--- config.mk ---
export PLATFORM = asap7
export DESIGN_NAME = led_pwm_seq_flat
export DESIGN_NICKNAME = d
export VERILOG_FILES = /design/src/rtl/led_pwm_seq_if.sv /design/src/rtl/led_pwm_seq.sv /design/src/flat_wrapper.sv
export SDC_FILE = /design/constraint.sdc
export NUM_CORES = 1
export LEC_CHECK = 0
export ABC_CLOCK_PERIOD_IN_PS = 970
export BUFFER_PORTS_ARGS = -buffer_cell BUFx2_ASAP7_75t_R
export CORE_UTILIZATION = 40
export CORNER = TC
export DETAILED_ROUTE_END_ITERATION = 6
export GPL_TIMING_DRIVEN = 0
export HOLD_SLACK_MARGIN = 8.0
export SLEW_MARGIN = 10
export SYNTH_ARGS = -nofsm -noshare
export SYNTH_HDL_FRONTEND = slang
export SYNTH_SLANG_ARGS = --single-unit
--- constraint.sdc ---
# times in ps, capacitances in fF
create_clock -name clk -period 970 [get_ports clk]
set_clock_uncertainty 15 [all_clocks]
set_input_delay 0 -clock clk [delete_from_list [all_inputs] [get_ports clk]]
set_output_delay 0 -clock clk [all_outputs]
set_load 1 [all_outputs]
--- src/rtl/led_pwm_seq_if.sv ---
// rtl/led_pwm_seq_if.sv - button inputs and LED/status outputs of the LED PWM sequencer
interface led_pwm_seq_if;
    logic       btn_mode;
    logic       btn_up;
    logic       btn_down;
    logic [7:0] led;
    logic [1:0] mode;
    logic [3:0] level;

    modport master (
        output btn_mode,
        output btn_up,
        output btn_down,
        input  led,
        input  mode,
        input  level
    );

    modport slave (
        input  btn_mode,
        input  btn_up,
        input  btn_down,
        output led,
        output mode,
        output level
    );
endinterface

--- src/rtl/led_pwm_seq.sv ---
// rtl/led_pwm_seq.sv - 8-LED brightness sequencer: shared PWM frame, MANUAL/BREATHE/CHASE/OFF modes
module led_pwm_seq #(
    parameter int CLK_DIV     = 1000,
    parameter int PWM_MAX     = 9,
    parameter int STEP_FRAMES = 20
) (
    input  logic          clk,
    input  logic          rst,
    led_pwm_seq_if.slave  bus
);
    typedef enum logic [1:0] {
        MANUAL  = 2'd0,
        BREATHE = 2'd1,
        CHASE   = 2'd2,
        OFF     = 2'd3
    } mode_t;

    logic [1:0]       r_sync_mode, r_sync_up, r_sync_dn;
    logic [15:0]      r_divcnt;
    logic [3:0]       r_pcnt;
    logic [7:0]       r_scnt;
    mode_t            r_mode;
    logic [3:0]       r_man;
    logic [3:0]       r_br;
    logic             r_dir;
    logic [2:0]       r_pos;
    logic [7:0][3:0]  r_duty;
    logic [7:0]       r_led;
    logic [3:0]       r_level;

    logic             w_pls_mode, w_pls_up, w_pls_dn;
    logic             w_tick, w_frame_end, w_step, w_latch;
    mode_t            w_mode_nxt;
    logic [3:0]       w_man_nxt, w_br_nxt, w_level_nxt;
    logic             w_dir_nxt;
    logic [2:0]       w_pos_nxt;
    logic [7:0]       w_scnt_nxt;
    logic [7:0][3:0]  w_duty;

    assign w_pls_mode  = r_sync_mode[0] & ~r_sync_mode[1];
    assign w_pls_up    = r_sync_up[0] & ~r_sync_up[1];
    assign w_pls_dn    = r_sync_dn[0] & ~r_sync_dn[1];

    assign w_tick      = (r_divcnt == 16'(CLK_DIV - 1));
    assign w_frame_end = w_tick & (r_pcnt == 4'(PWM_MAX - 1));
    assign w_step      = w_frame_end & (r_scnt == 8'(STEP_FRAMES - 1));

    // A mode change wins over a same-cycle step; the step is simply dropped.
    always_comb begin
        w_mode_nxt = r_mode;
        w_man_nxt  = r_man;
        w_br_nxt   = r_br;
        w_dir_nxt  = r_dir;
        w_pos_nxt  = r_pos;
        w_scnt_nxt = r_scnt;
        if (w_frame_end) begin
            w_scnt_nxt = w_step ? 8'd0 : r_scnt + 8'd1;
        end
        if (w_pls_mode) begin
            w_mode_nxt = mode_t'(r_mode + 2'd1);
            if (w_mode_nxt == BREATHE) begin
                w_br_nxt   = 4'd0;
                w_dir_nxt  = 1'b0;
                w_scnt_nxt = 8'd0;
            end else if (w_mode_nxt == CHASE) begin
                w_pos_nxt  = 3'd0;
                w_scnt_nxt = 8'd0;
            end
        end else begin
            case (r_mode)
                MANUAL: begin
                    if (w_pls_up && !w_pls_dn && r_man != 4'(PWM_MAX)) begin
                        w_man_nxt = r_man + 4'd1;
                    end else if (w_pls_dn && !w_pls_up && r_man != 4'd0) begin
                        w_man_nxt = r_man - 4'd1;
                    end
                end
                BREATHE: begin
                    if (w_step) begin
                        if (!r_dir) begin
                            w_br_nxt = r_br + 4'd1;
                            if (r_br + 4'd1 == 4'(PWM_MAX)) w_dir_nxt = 1'b1;
                        end else begin
                            w_br_nxt = r_br - 4'd1;
                            if (r_br - 4'd1 == 4'd0) w_dir_nxt = 1'b0;
                        end
                    end
                end
                CHASE: begin
                    if (w_step) w_pos_nxt = r_pos + 3'd1;
                end
                default: ;
            endcase
        end
    end

    // Duties are derived from the post-update state so a step shows up in the frame it starts.
    always_comb begin
        w_duty      = '0;
        w_level_nxt = 4'd0;
        case (w_mode_nxt)
            MANUAL: begin
                for (int i = 0; i < 8; i++) w_duty[i] = w_man_nxt;
                w_level_nxt = w_man_nxt;
            end
            BREATHE: begin
                for (int i = 0; i < 8; i++) w_duty[i] = w_br_nxt;
                w_level_nxt = w_br_nxt;
            end
            CHASE: begin
                w_duty[w_pos_nxt - 3'd1] = 4'(PWM_MAX >> 1);
                w_duty[w_pos_nxt]        = 4'(PWM_MAX);
                w_level_nxt              = 4'(PWM_MAX);
            end
            default: ;
        endcase
    end

    assign w_latch = w_frame_end | ((w_mode_nxt == OFF) && (r_mode != OFF));

    always_ff @(posedge clk or negedge rst) begin
        if (!rst) begin
            r_sync_mode <= 2'b00;
            r_sync_up   <= 2'b00;
            r_sync_dn   <= 2'b00;
            r_divcnt    <= 16'd0;
            r_pcnt      <= 4'd0;
            r_scnt      <= 8'd0;
            r_mode      <= MANUAL;
            r_man       <= 4'd0;
            r_br        <= 4'd0;
            r_dir       <= 1'b0;
            r_pos       <= 3'd0;
            r_duty      <= '0;
            r_led       <= 8'h00;
            r_level     <= 4'd0;
        end else begin
            r_sync_mode <= {r_sync_mode[0], bus.btn_mode};
            r_sync_up   <= {r_sync_up[0], bus.btn_up};
            r_sync_dn   <= {r_sync_dn[0], bus.btn_down};
            r_divcnt    <= w_tick ? 16'd0 : r_divcnt + 16'd1;
            if (w_tick) begin
                r_pcnt <= w_frame_end ? 4'd0 : r_pcnt + 4'd1;
            end
            r_scnt  <= w_scnt_nxt;
            r_mode  <= w_mode_nxt;
            r_man   <= w_man_nxt;
            r_br    <= w_br_nxt;
            r_dir   <= w_dir_nxt;
            r_pos   <= w_pos_nxt;
            r_level <= w_level_nxt;
            if (w_latch) r_duty <= w_duty;
            for (int i = 0; i < 8; i++) begin
                r_led[i] <= (r_pcnt < r_duty[i]);
            end
        end
    end

    assign bus.led   = r_led;
    assign bus.mode  = r_mode;
    assign bus.level = r_level;
endmodule

--- src/flat_wrapper.sv ---
// flat-port wrapper written by rule: the top's interface ports become plain ports
module led_pwm_seq_flat 
#(
    parameter int CLK_DIV     = 1000,
    parameter int PWM_MAX     = 9,
    parameter int STEP_FRAMES = 20
)
  (clk, rst, bus_btn_mode, bus_btn_up, bus_btn_down, bus_led, bus_mode, bus_level);
  led_pwm_seq_if bus_i ();
  input  logic clk;
  input  logic rst;
  input wire logic [$bits(bus_i.btn_mode)-1:0] bus_btn_mode;
  input wire logic [$bits(bus_i.btn_up)-1:0] bus_btn_up;
  input wire logic [$bits(bus_i.btn_down)-1:0] bus_btn_down;
  output wire logic [$bits(bus_i.led)-1:0] bus_led;
  output wire logic [$bits(bus_i.mode)-1:0] bus_mode;
  output wire logic [$bits(bus_i.level)-1:0] bus_level;
  assign bus_i.btn_mode = bus_btn_mode;
  assign bus_i.btn_up = bus_btn_up;
  assign bus_i.btn_down = bus_btn_down;
  assign bus_led = bus_i.led;
  assign bus_mode = bus_i.mode;
  assign bus_level = bus_i.level;
  led_pwm_seq #(.CLK_DIV(CLK_DIV), .PWM_MAX(PWM_MAX), .STEP_FRAMES(STEP_FRAMES)) u_core (.clk(clk), .rst(rst), .bus(bus_i));
endmodule
* Word level (Yosys, flattened, before mapping)
Index checks and enable logic that the tools add are counted.
Storage, ports and cells: flip-flop bits (word level) 92, output and inout bits 14
Cells by class: $add $sub $neg 10, magnitude comparators 12, eq/ne operators 14, multiplexer cells 35, bitwise logic cells 11, reductions and logical operators 16
Operators by type and width (count):
- 32-bit case mux with 3 select lines | 1
- 4-bit 2-to-1 mux | 12
- 8-bit 2-to-1 mux | 5
- 4-bit < comparator | 8
- 4-bit demux with 3-bit select | 2
- 16-bit by 1-bit adder with 16-bit output (second input constant) | 1
- 16-bit bitwise AND | 1
- 16-bit by 10-bit == test with 1-bit output (second input constant) | 1
- 16-bit 2-to-1 mux | 1
- 16-bit NOT | 1
- 3-bit 2-to-1 mux | 5
- 4-bit by 1-bit adder with 4-bit output (second input constant) | 3
- 4-bit case mux with 3 select lines | 1
- 8-bit by 1-bit adder with 8-bit output (second input constant) | 1
- 2-bit == test (second input constant) | 4
- 4-bit == test (second input constant) | 2
- 8-bit by 5-bit == test with 1-bit output (second input constant) | 1
- 3-bit by 4-bit < comparator with 1-bit output (second input constant) | 2
- 4-bit by 1-bit subtractor with 4-bit output (second input constant) | 2
- 1-bit logical AND | 7
- 1-bit 2-to-1 mux | 7
- 2-bit by 1-bit == test with 1-bit output (second input constant) | 3
- 3-bit by 1-bit >= comparator with 1-bit output (second input constant) | 2
- 1-bit bitwise AND | 5
- other kinds (14) | 20

* Logic depth before layout (Yosys ltp)
Gate-level depths: netlist of run 1.
depth in word-level cells 13, depth in mapped cells 10, mapped depth without buffers 7

* Least setup slack after synthesis of run 1
OpenSTA, ideal clock, no wires.
path type flip-flop to flip-flop, start point register u_core.r_divcnt[3], end point register u_core.r_divcnt[15], setup time 24.6 ps, data arrival time 349.9 ps, required time 930.4 ps, setup slack 580.5 ps, stages on the path, launching flop included 8, path buffers 0, path through DFFASRHQNx1 > OR4x1 > OR4x1 > OR3x1 > OR3x1 > OR4x1 > OR2x2 > XNOR2x1
Between the ends: longest elaborated chain between the ends 2
RTL lines:
- start: declaration | RTL line led_pwm_seq.sv:19 | logic [15:0] r_divcnt;
- start signal: assignment | RTL line led_pwm_seq.sv:141 | r_divcnt <= w_tick ? 16'd0 : r_divcnt + 16'd1;
- 16-bit by 1-bit adder with 16-bit output / 16-bit by 10-bit == test with 1-bit output (equally long branches) | RTL line led_pwm_seq.sv:141, led_pwm_seq.sv:44
- 16-bit 2-to-1 mux (*) | RTL line led_pwm_seq.sv:141
Mark *: on every way between the ends. The rest lies on a longest branch, timed or not. A chain may end at the register's enable or synchronous reset.

* Worst setup path after layout of run 1
start point register u_core.r_divcnt[4], end point register u_core.r_duty[7] in the netlist's numbering
Between the ends: longest elaborated chain between the ends 11
RTL lines:
- 16-bit by 10-bit == test with 1-bit output (*) | RTL line led_pwm_seq.sv:44 | assign w_tick = (r_divcnt == 16'(CLK_DIV - 1));
- 1-bit bitwise AND (*) | RTL line led_pwm_seq.sv:45 | assign w_frame_end = w_tick & (r_pcnt == 4'(PWM_MAX - 1));
- 1-bit bitwise AND | RTL line led_pwm_seq.sv:46 | assign w_step = w_frame_end & (r_scnt == 8'(STEP_FRAMES - 1));
- 3-bit 2-to-1 mux | RTL line led_pwm_seq.sv:90 | if (w_step) w_pos_nxt = r_pos + 3'd1;
- 3-bit 2-to-1 mux | RTL line led_pwm_seq.sv:70 | case (r_mode)
- 3-bit 2-to-1 mux | RTL line led_pwm_seq.sv:59 | if (w_pls_mode) begin
- 3-bit by 4-bit < comparator with 1-bit output (not written as such) / 3-bit by 1-bit >= comparator with 1-bit output (equally long branches) | RTL line led_pwm_seq.sv:112 | w_duty[w_pos_nxt] = 4'(PWM_MAX);
- 1-bit logical AND (not written as such) | RTL line led_pwm_seq.sv:112
- 4-bit 2-to-1 mux (not written as such) | RTL line led_pwm_seq.sv:112
- 4-bit demux with 3-bit select | RTL line led_pwm_seq.sv:112
- 32-bit case mux with 3 select lines | RTL line led_pwm_seq.sv:101 | case (w_mode_nxt)
- end signal: assignment | RTL line led_pwm_seq.sv:152 | if (w_latch) r_duty <= w_duty;
- end: declaration | RTL line led_pwm_seq.sv:27 | logic [7:0][3:0] r_duty;
Marked as above.

==> results of run 1 <==
-- power groups by stage --
stage          Combinational (µW)  Sequential (µW)  Clock (µW)
3_5_place_dp                  118              136           0
3_3_place_gp                  115              136           0
6_report                      119              133        67.4
4_1_cts                       119              133        68.8
2_1_floorplan                98.4              134           0
5_1_grt                       126              135        72.0
-- per-layer routing --
layer	vias to the layer above	part of all wire, %	routed length [µm]	track usage (%)
M5	0	2.0	26	2.181
M2	2769	41	530	16.29
M7	-	0	0	0
M6	0	0	0	0
M4	17	5.4	70	1.597
M3	164	51	662	14.54
M1	1805	-	-	-
-- kinds of logic after synthesis --
kind of cell | share of synthesized area [%]
other cells | 0.06280
simple gates | 20.03
fa+ha+maj | 2.449
flops | 46.26
xor+xnor | 5.087
compound gates | 19.49
buf+inv | 6.615
-- synth_stat cells --
master / n
DFFASRHQNx1: 85
INVx1: 63
AND3x1: 27
OA21x2: 24
AND2x2: 23
NAND2x1: 22
OR3x1: 21
BUFx2: 19
OR4x1: 16
AO21x1: 14
XNOR2x2: 14
AOI22x1: 13
MAJx2: 13
AND4x1: 11
OA211x2: 11
OAI21x1: 11
NOR2x1: 10
OA22x2: 10
XOR2x2: 7
AOI21x1: 6
OR2x2: 6
OA31x2: 5
AND5x1: 4
BUFx3: 4
OAI22x1: 4
AO32x1: 3
NAND3x1: 3
NOR3x1: 3
AO211x2: 2
AO22x1: 2
AOI211x1: 2
INVx2: 2
OR5x1: 2
OA222x2: 1
TIEHIx1: 1
XNOR2x1: 1
-- worst max path at each step --
stage                        from                  end  slack, ps
2_1_floorplan  u_core.r_divcnt[3]  u_core.r_divcnt[15]        580
3_3_place_gp   u_core.r_divcnt[3]  u_core.r_divcnt[15]        563
3_5_place_dp   u_core.r_divcnt[3]  u_core.r_divcnt[15]        559
4_1_cts        u_core.r_divcnt[4]     u_core.r_duty[3]        559
5_1_grt        u_core.r_divcnt[4]     u_core.r_duty[3]        545
6_report       u_core.r_divcnt[4]     u_core.r_duty[7]        557
-- per-stage QoR --
stage,util (%),setup WS [ps]
finish,48.10,557.4
global route,48.10,545.4
CTS,48.10,558.6
detailed placement,45.99,558.5
global placement,45.53,562.7
floorplan,-,580.5
-- registers in the layout (all words and copies together) (netlist names), 3 cells and up --
register,cells
u_core.r_pos,3
u_core.bus.level,4
u_core.r_pcnt,4
u_core.r_br,4
u_core.r_scnt,8
u_core.r_divcnt,16
u_core.r_duty,25
u_core.bus.led,8
u_core.r_man,4
-- worst min-delay path, cell delays in order --
cell     delay (ps)
BUFx2            13
BUFx2            16
BUFx2            16
BUFx3            15
BUFx2            16
BUFx2            24
BUFx16f          25
-- final cells by class --
type / instances / area share (%)
Multi-Input combinational cell: 291 / 40.07
Sequential cell: 85 / 39.39
Timing Repair Buffer: 44 / 4.688
Tie cell: 85 / 4.545
Inverter: 65 / 3.512
Tap cell: 96 / 3.422
Buffer: 23 / 2.121
Clock buffer: 13 / 2.050
Clock inverter: 2 / 0.1961
==> results.toml, run 1 <==
[run_status]
status = "finished clean"

[detailed_routing]
drtAntennaViolNets = 0
first_pass_iters = 4
num_vias = 4755
drc_errors = 0
viasPerCell = 6.754
routedWlPerCell_um = 1.831
dr.first_iter.drc_count = 97
wl_mm = 1.289

[pwr]
combPwrFrac_pct = 37.2
p_seq_share_pct = 41.7
ir_drop_v = 0.001134
swShare_pct = 34.22
switchingPower_uw = 109.4
p_clk_share_pct = 21.1
leakagePower_uw = 0.05993
power_density_mw_per_mm2 = 3906
power.internal_uw = 210.1
finalPower_uw = 319.5

[final_layout]
multi_input_area_um2 = 32.78
register_area_um2 = 32.22
finish.instance_area_um2 = 81.79
n_antenna_cell = 0
final_cell_mix = "85 x DFFASRHQNx1, 85 x TIEHIx1, 63 x INVx1"
fill_cells = 876
synthToLayoutAreaGrowth_pct = 17.44
layoutNonFillerInstCount = 704
drive_above_1_share_pct = 32.89
fin_nets = 609

[clock_network]
cts_sinks = 85
cts_tree = "built"
path_clk_slew_ps = 23
root_buffer = "BUFx4"
htreeDepth = 3
cts.repair_timing.setup_buffer_count = 0
cts_made_buffers = 9
ctsResizeCount = 0
insertion_delay_ps = 66
holdBufCountCts = 24
cts_buffer_depth = 2

[sta]
finalHoldViolCount = 0
setup_viol = 0
setup_tns_ps = 0
slew_headroom_pct = 74.54
tightest_slew_ps = 81.46
slew_violations = 0
rsz0062_at_grt = "false"
period_share_pct = 42.53
max_freq_ghz = 2.424
hold_slack_ps = 16.81
fin_crit_ps = 412.6

[critical_path]
path_common_cell = "OR4x1"
worstRegToRegCells = 8
r2r_setup_slack_ps = 557
worstPathMaxFanout = 8
r2r-end = "u_core.r_duty[7]"
cp.arrival_ps = 446
cpPeakStageDelay_ps = 79
worst-path-stages = 8
crit_family = "simple AND/OR/NAND/NOR gates"
r2r-start = "u_core.r_divcnt[4]"
start_kind = "register"
worstSetupEndpointType = "register"
cp.required_ps = 1003
worstSetupPathType = "reg -> reg"
crit_buf_inv = 2
crit_slowest_cell = "DFFASRHQNx1"
path_cells = "INVx1 -> OR4x1 -> OR4x1 -> OR5x1 -> OA211x2 -> BUFx3 -> NAND2x1 -> OA22x2"

[yosys]
synth_warnings = 1
yosysSeqAreaShare_pct = 46.26
syn_area_per_cell_um2 = 0.1498
synth_top_area_cell = "DFFASRHQNx1"
synth_cells = 465
ys_top_cells_by_area = "DFFASRHQNx1 46%, INVx1 4.0%, OA21x2 3.5%"
synth_cell_types = 36
netlist_area_um2 = 69.65
synth-seq-cells = 85
synthDominantCellAreaShare_pct = 46.26

[floorplanning]
ios = 19
rows = 48
initial_core_util_pct = 40.96
die_w_um = 15.20
die_area_um2 = 230.9
fp.dieH_um = 15.20
core_area_um2 = 170.1

[global_routing]
grt_max_degree = 40
grt_first_pass_wirelength_mm = 2.105
grt_pass1_vias = 4407
overflow = 0
track_usage_pct = 7.099

[placement]
placed_cells = 665
gp_congestion = 0.5557
place_hpwl_um = 933.5
place_area_um2 = 78.21
numPortBuffers = 18

[worst_hold_path]
hold_class = "in -> async"

[job]
drv_cap = 0
Note: power is estimated with default switching activity, not from simulation.
==> run 2: changes to the inputs <==
--- a/config.mk
+++ b/config.mk
@@ -5,7 +5,7 @@
 export SDC_FILE = /design/constraint.sdc
 export NUM_CORES = 1
 export LEC_CHECK = 0
-export ABC_CLOCK_PERIOD_IN_PS = 970
+export ABC_CLOCK_PERIOD_IN_PS = 355
 export BUFFER_PORTS_ARGS = -buffer_cell BUFx2_ASAP7_75t_R
 export CORE_UTILIZATION = 40
 export CORNER = TC
==> constraint.sdc (replaced) <==
# times in ps, capacitances in fF
create_clock -name clk -period 355 [get_ports clk]
set_clock_uncertainty 15 [all_clocks]
set_input_delay 0 -clock clk [delete_from_list [all_inputs] [get_ports clk]]
set_output_delay 0 -clock clk [all_outputs]
set_load 1 [all_outputs]
==> results.toml, run 2 (synthesis results as in run 1) <==
[pwr]
leakagePower_uw = 0.06962
power_density_mw_per_mm2 = 10180
ir_drop_v = 0.002894

[critical_path]
worstSetupPathType = "reg -> reg"
crit_start = "u_core.r_pcnt[2]"
worstSetupEndpointType = "register"
worstPathMaxFanout = 5
cp.required_ps = 387
cp.arrival_ps = 396
r2r-start = "u_core.r_pcnt[2]"
start_kind = "register"

[floorplanning]
die_area_um2 = 230.9
die_w_um = 15.20
core_area_um2 = 170.1
ios = 19
initial_core_util_pct = 40.96
rows = 48
fp.dieH_um = 15.20

[clock_network]
cts_made_buffers = 9
insertion_delay_ps = 64
cts_tree = "built"
path_clk_slew_ps = 24
htreeDepth = 3
cts_buffer_depth = 2
root_buffer = "BUFx4"
cts_sinks = 85

[detailed_routing]
drc_errors = 0
viasPerCell = 6.572
first_pass_iters = 4
routedWlPerCell_um = 1.778
wl_mm = 1.312
drtAntennaViolNets = 0
num_vias = 4850
dr.first_iter.drc_count = 107

[run_status]
violations = "setup timing"
status = "finished with violations"

[sta]
slew_violations = 0
slew_headroom_pct = 74.74
rsz0062_at_grt = "true"
tightest_slew_ps = 80.83
timing.final.ws_setup_ps = -8.572
finalHoldViolCount = 0
setup_viol = 10
period_share_pct = 102.4
max_freq_ghz = 2.750
fin_crit_ps = 363.6

[final_layout]
finish.utilization_pct = 50.50
fill_cells = 899
top_regs = "u_core.r_duty x25, u_core.r_divcnt x16"
fin_nets = 644
largest_register_ffs = 25
final_cell_mix = "85 x DFFASRHQNx1, 85 x TIEHIx1, 60 x INVx1"
top_register = "u_core.r_duty"
finish.instance_area_um2 = 85.88
synthToLayoutAreaGrowth_pct = 23.30
drive_above_1_share_pct = 38.79
n_antenna_cell = 0

[placement]
numPortBuffers = 18
gp_congestion = 0.5550
place_ws_ps = -48.69
place_area_um2 = 78.48
place_hpwl_um = 907.6

[worst_hold_path]
hold_class = "in -> async"

[global_routing]
track_usage_pct = 7.103
grt_first_pass_wirelength_mm = 2.124
grt_max_degree = 38
grt_pass1_vias = 4464
overflow = 0

[job]
drv_cap = 0
[run 2: changes by cell type in the layout (fill, tap and decap cells not counted), sizes merged]
cell / before / now
INV: 67 / 65
BUF: 80 / 116
[run 2: through the flow]
step / setup TNS [ps] / hold slack (ps) / total power [µW] / cells
2_1_floorplan: -102.5 / -36.16 / 636.4 / 549
3_3_place_gp: -733.0 / -9.531 / 688.1 / 663
3_5_place_dp: -805.2 / -11.48 / 693.2 / 665
4_1_cts: -62.59 / 8.594 / 877.9 / 731
5_1_grt: -111.8 / 8.271 / 908.0 / 738
6_report: -36.23 / 7.813 / 874.5 / 738
[run 2: final cells by class]
type / count / area (µm²) / share of cell area, %
multi-input combinational: 291 / 33.39 / 38.88
sequential: 85 / 32.22 / 37.52
timing repair buffer: 81 / 7.188 / 8.370
tie: 85 / 3.718 / 4.329
inverter: 65 / 2.931 / 3.413
tap: 96 / 2.799 / 3.260
buffer: 21 / 1.881 / 2.190
clock buffer: 14 / 1.750 / 2.037
[run 2: worst max-delay path: stages (launching register included)]
cell         delay, ps
DFFASRHQNx1         62
BUFx6f              22
NAND2x2              9
OR4x1               40
OR4x2               52
OR5x1               50
OAI21x1             19
AND4x2              47
OA31x2              29
[run 2: worst paths after layout]
kind,cells after the start,slack (ps),endpoint
min,7,8,u_core.r_scnt[4]
max in group asynchronous,8,249,u_core.r_duty[14]
max reg2reg,8,-9,u_core.r_duty[20]
min reg2reg,1,41,u_core.r_duty[15]
min in group clk,7,20,u_core.r_sync_mode[0]
max,8,-9,u_core.r_duty[20]
[run 2: repair_timing]
item	CTS	global route
endpoints found under the hold margin	88	0
hold buffers	24	0
setup buffers	29	8
setup endpoints to repair	36	31
pin swaps	11	15
resized for setup	14	9
[run 2: power by group]
part	switching [µW]	internal, µW	leakage [µW]	total (µW)
registers	42.8	321	0.0141	364
logic	164	167	0.0533	331
clock network	89.4	90.6	0.00223	180
total	296	578	0.0696	874
[run 2: layer usage]
metal	global-route usage (%)	routed length, µm	vias up
M2	16.35	516	2731
M4	1.477	94	35
M1	-	-	1874
M7	0	0	-
M5	2.252	29	0
M6	0	0	0
M3	14.53	673	210
==> run 3: changes to the inputs <==
--- a/config.mk
+++ b/config.mk
@@ -5,10 +5,13 @@
 export SDC_FILE = /design/constraint.sdc
 export NUM_CORES = 1
 export LEC_CHECK = 0
+export ABC_AREA = 1
 export ABC_CLOCK_PERIOD_IN_PS = 355
 export BUFFER_PORTS_ARGS = -buffer_cell BUFx2_ASAP7_75t_R
+export CORE_ASPECT_RATIO = 1.25
 export CORE_UTILIZATION = 40
 export CORNER = TC
+export CTS_CLUSTER_SIZE = 8
 export DETAILED_ROUTE_END_ITERATION = 6
 export GPL_TIMING_DRIVEN = 0
 export HOLD_SLACK_MARGIN = 8.0
==> results.toml, run 3 <==
[run_status]
status = "finished with violations"
violations = "setup timing"

[detailed_routing]
drc_errors = 0
num_vias = 4672
drtAntennaViolNets = 0
first_pass_iters = 2
dr.first_iter.drc_count = 100
routedWlPerCell_um = 1.518
wl_mm = 1.249
viasPerCell = 5.677

[critical_path]
cpPeakStageDelay_ps = 79
path_cells = "NOR2x2 -> INVx2 -> NOR2x1 -> NAND3x1 -> NOR3x1 -> NAND3x1 -> NOR2x2 -> NOR3x1 -> AOI21x1 -> AOI21x1"
worst-path-stages = 10
crit_start = "u_core.r_divcnt[6]"
cp.required_ps = 388
endpoint = "u_core.r_duty[15]"
crit_buf_inv = 1
worstRegToRegCells = 10
worstPathMaxFanout = 5
r2r-start = "u_core.r_divcnt[6]"
worstSetupPathType = "reg -> reg"
r2r-end = "u_core.r_duty[15]"
r2r_setup_slack_ps = -0.1
start_kind = "register"
cp.arrival_ps = 388
worstSetupEndpointType = "register"
crit_family = "simple AND/OR/NAND/NOR gates"
crit_slowest_cell = "DFFASRHQNx1"

[floorplanning]
rows = 55
initial_core_util_pct = 40.57
fp.dieH_um = 17.02
die_area_um2 = 238.7
core_area_um2 = 178.0
ios = 19
die_w_um = 14.02

[global_routing]
overflow = 0
grt_first_pass_wirelength_mm = 2.139
grt_pass1_vias = 4630
track_usage_pct = 6.931
grt_max_degree = 33

[yosys]
netlist_area_um2 = 72.23
yosysSeqAreaShare_pct = 44.61
synth_cells = 527
synthDominantCellAreaShare_pct = 44.61
yosysMostFrequentCell = "INVx1"
async_flop_share_pct = 100.0
syn_area_per_cell_um2 = 0.1371
synth_warnings = 1
synth-seq-cells = 85
synthFlopType = "DFFASRHQNx1"
synth_top_area_cell = "DFFASRHQNx1"
ys_top_cells_by_area = "DFFASRHQNx1 45%, NOR2x1 7.5%, AOI21x1 6.6%"
synth_cell_types = 31
yosys-top-cells-count = "92 x INVx1, 85 x DFFASRHQNx1, 62 x NOR2x1, 46 x AND2x2, 43 x NAND2x1"

[sta]
fin_crit_ps = 355.1
max_freq_ghz = 2.816
slew_violations = 0
slew_headroom_pct = 58.36
tightest_slew_ps = 133.3
timing.final.ws_setup_ps = -0.1331
period_share_pct = 100.0
finalHoldViolCount = 0
rsz0062_at_grt = "true"
setup_viol = 1
hold_slack_ps = 7.726

[pwr]
ir_drop_v = 0.002581
leakagePower_uw = 0.06984
combPwrFrac_pct = 38.3
swShare_pct = 35.56
p_seq_share_pct = 41.7
switchingPower_uw = 307.5
power.internal_uw = 557.2
power_density_mw_per_mm2 = 9644
p_clk_share_pct = 20.0

[final_layout]
fill_cells = 987
final_common_cell = "INVx1"
fin_nets = 713
top_regs = "u_core.r_duty x25, u_core.r_divcnt x16"
synthToLayoutAreaGrowth_pct = 24.14
drive_above_1_share_pct = 33.10
top_register = "u_core.r_duty"
final_cell_mix = "89 x INVx1, 85 x DFFASRHQNx1, 85 x TIEHIx1"
largest_register_ffs = 25
n_antenna_cell = 0

[clock_network]
path_clk_slew_ps = 28
cts_made_buffers = 9
cts_sinks = 85
root_buffer = "BUFx4"
insertion_delay_ps = 66
htreeDepth = 3
cts_buffer_depth = 2
cts_tree = "built"

[placement]
place_hpwl_um = 945.2
numPortBuffers = 18
gp_congestion = 0.5328
place_ws_ps = -35.32

[worst_hold_path]
hold_class = "in -> async"

[job]
drv_cap = 0
## run 3: changes by cell type after synthesis, sizes merged, moves of 13 or more
cell   delta
NOR2     +61
INV      +36
AOI21    +35
AND2     +23
NAND2    +23
OR3      -20
BUF      -16
AOI22    -13
OR4      -13
XNOR2    -13
## run 3: logic make-up after synthesis
group                    share of synthesized area (%)
other                                          0.06056
buffers and inverters                            7.126
flip-flops                                       44.61
AND/OR/NAND/NOR                                  27.76
AO/OA/AOI/OAI                                    16.35
adder cells (fa/ha/maj)                         0.5450
XOR/XNOR                                         3.553
## run 3: metrics by stage
| step | cells | setup TNS, ps | total power (µW) | util, % | instance area [µm²] |
|---|---|---|---|---|---|
| final | 823 | -0.1331 | 864.7 | 50.37 | 89.67 |
| after global routing | 823 | -257.7 | 901.1 | 50.37 | 89.67 |
| after detailed placement | 741 | -645.4 | 688.0 | 45.54 | 81.08 |
| after global placement | 739 | -573.1 | 682.1 | 45.18 | 80.42 |
| after CTS | 813 | 0 | 871.1 | 49.84 | 88.72 |
| after floorplan | 611 | 0 | 632.5 | - | 75.90 |
## run 3: tightest hold or removal path, stage by stage
cell   delay [ps]
BUFx2          13
BUFx2          16
BUFx2          16
BUFx3          14
BUFx2          15
BUFx2          54
## run 3: power groups by stage
stage	sequential (µW)	combinational (µW)	clock, µW
5_1_grt	366	352	183
3_5_place_dp	369	319	0
2_1_floorplan	363	270	0
4_1_cts	361	333	177
6_report	360	331	173
3_3_place_gp	369	313	0
## run 3: worst min-delay path by stage
stage | end | from | slack (ps) | depth (start not counted)
floorplan | u_core.bus.led[0] | rst | -36 | 0
global placement | u_core.r_sync_mode[0] | bus_btn_mode | -9 | 1
detailed placement | u_core.r_sync_up[0] | bus_btn_up | -10 | 1
CTS | u_core.r_divcnt[11] | rst | 9 | 6
global route | u_core.r_divcnt[4] | rst | 9 | 6
finish | u_core.r_divcnt[11] | rst | 8 | 6
## run 3: cell type report
type                            count  area [µm²]  area share (%)
Clock inverter                      5      0.4082          0.4553
Timing Repair Buffer               86       7.815           8.715
Inverter                          101       4.622           5.154
Tap cell                          110       3.208           3.577
Multi-Input combinational cell    333       35.82           39.95
Tie cell                           85       3.718           4.146
Clock buffer                       11       1.268           1.415
Buffer                              7      0.5832          0.6504
Sequential cell                    85       32.22           35.93
## run 3: layer usage
layer	wire [µm]	part of all wire [%]	global-route usage [%]
M5	25	2.0	2.338
M4	58	4.6	1.255
M6	0	0	0
M7	0	0	0
M3	695	56	15.50
M2	470	38	14.53
## run 3: repair_timing
action,CTS,global route
hold buffers,23,0
pin swaps,16,9
setup buffers,33,10
setup endpoints to repair,28,26
gates resized for setup,14,2
endpoints found under the hold margin,88,0
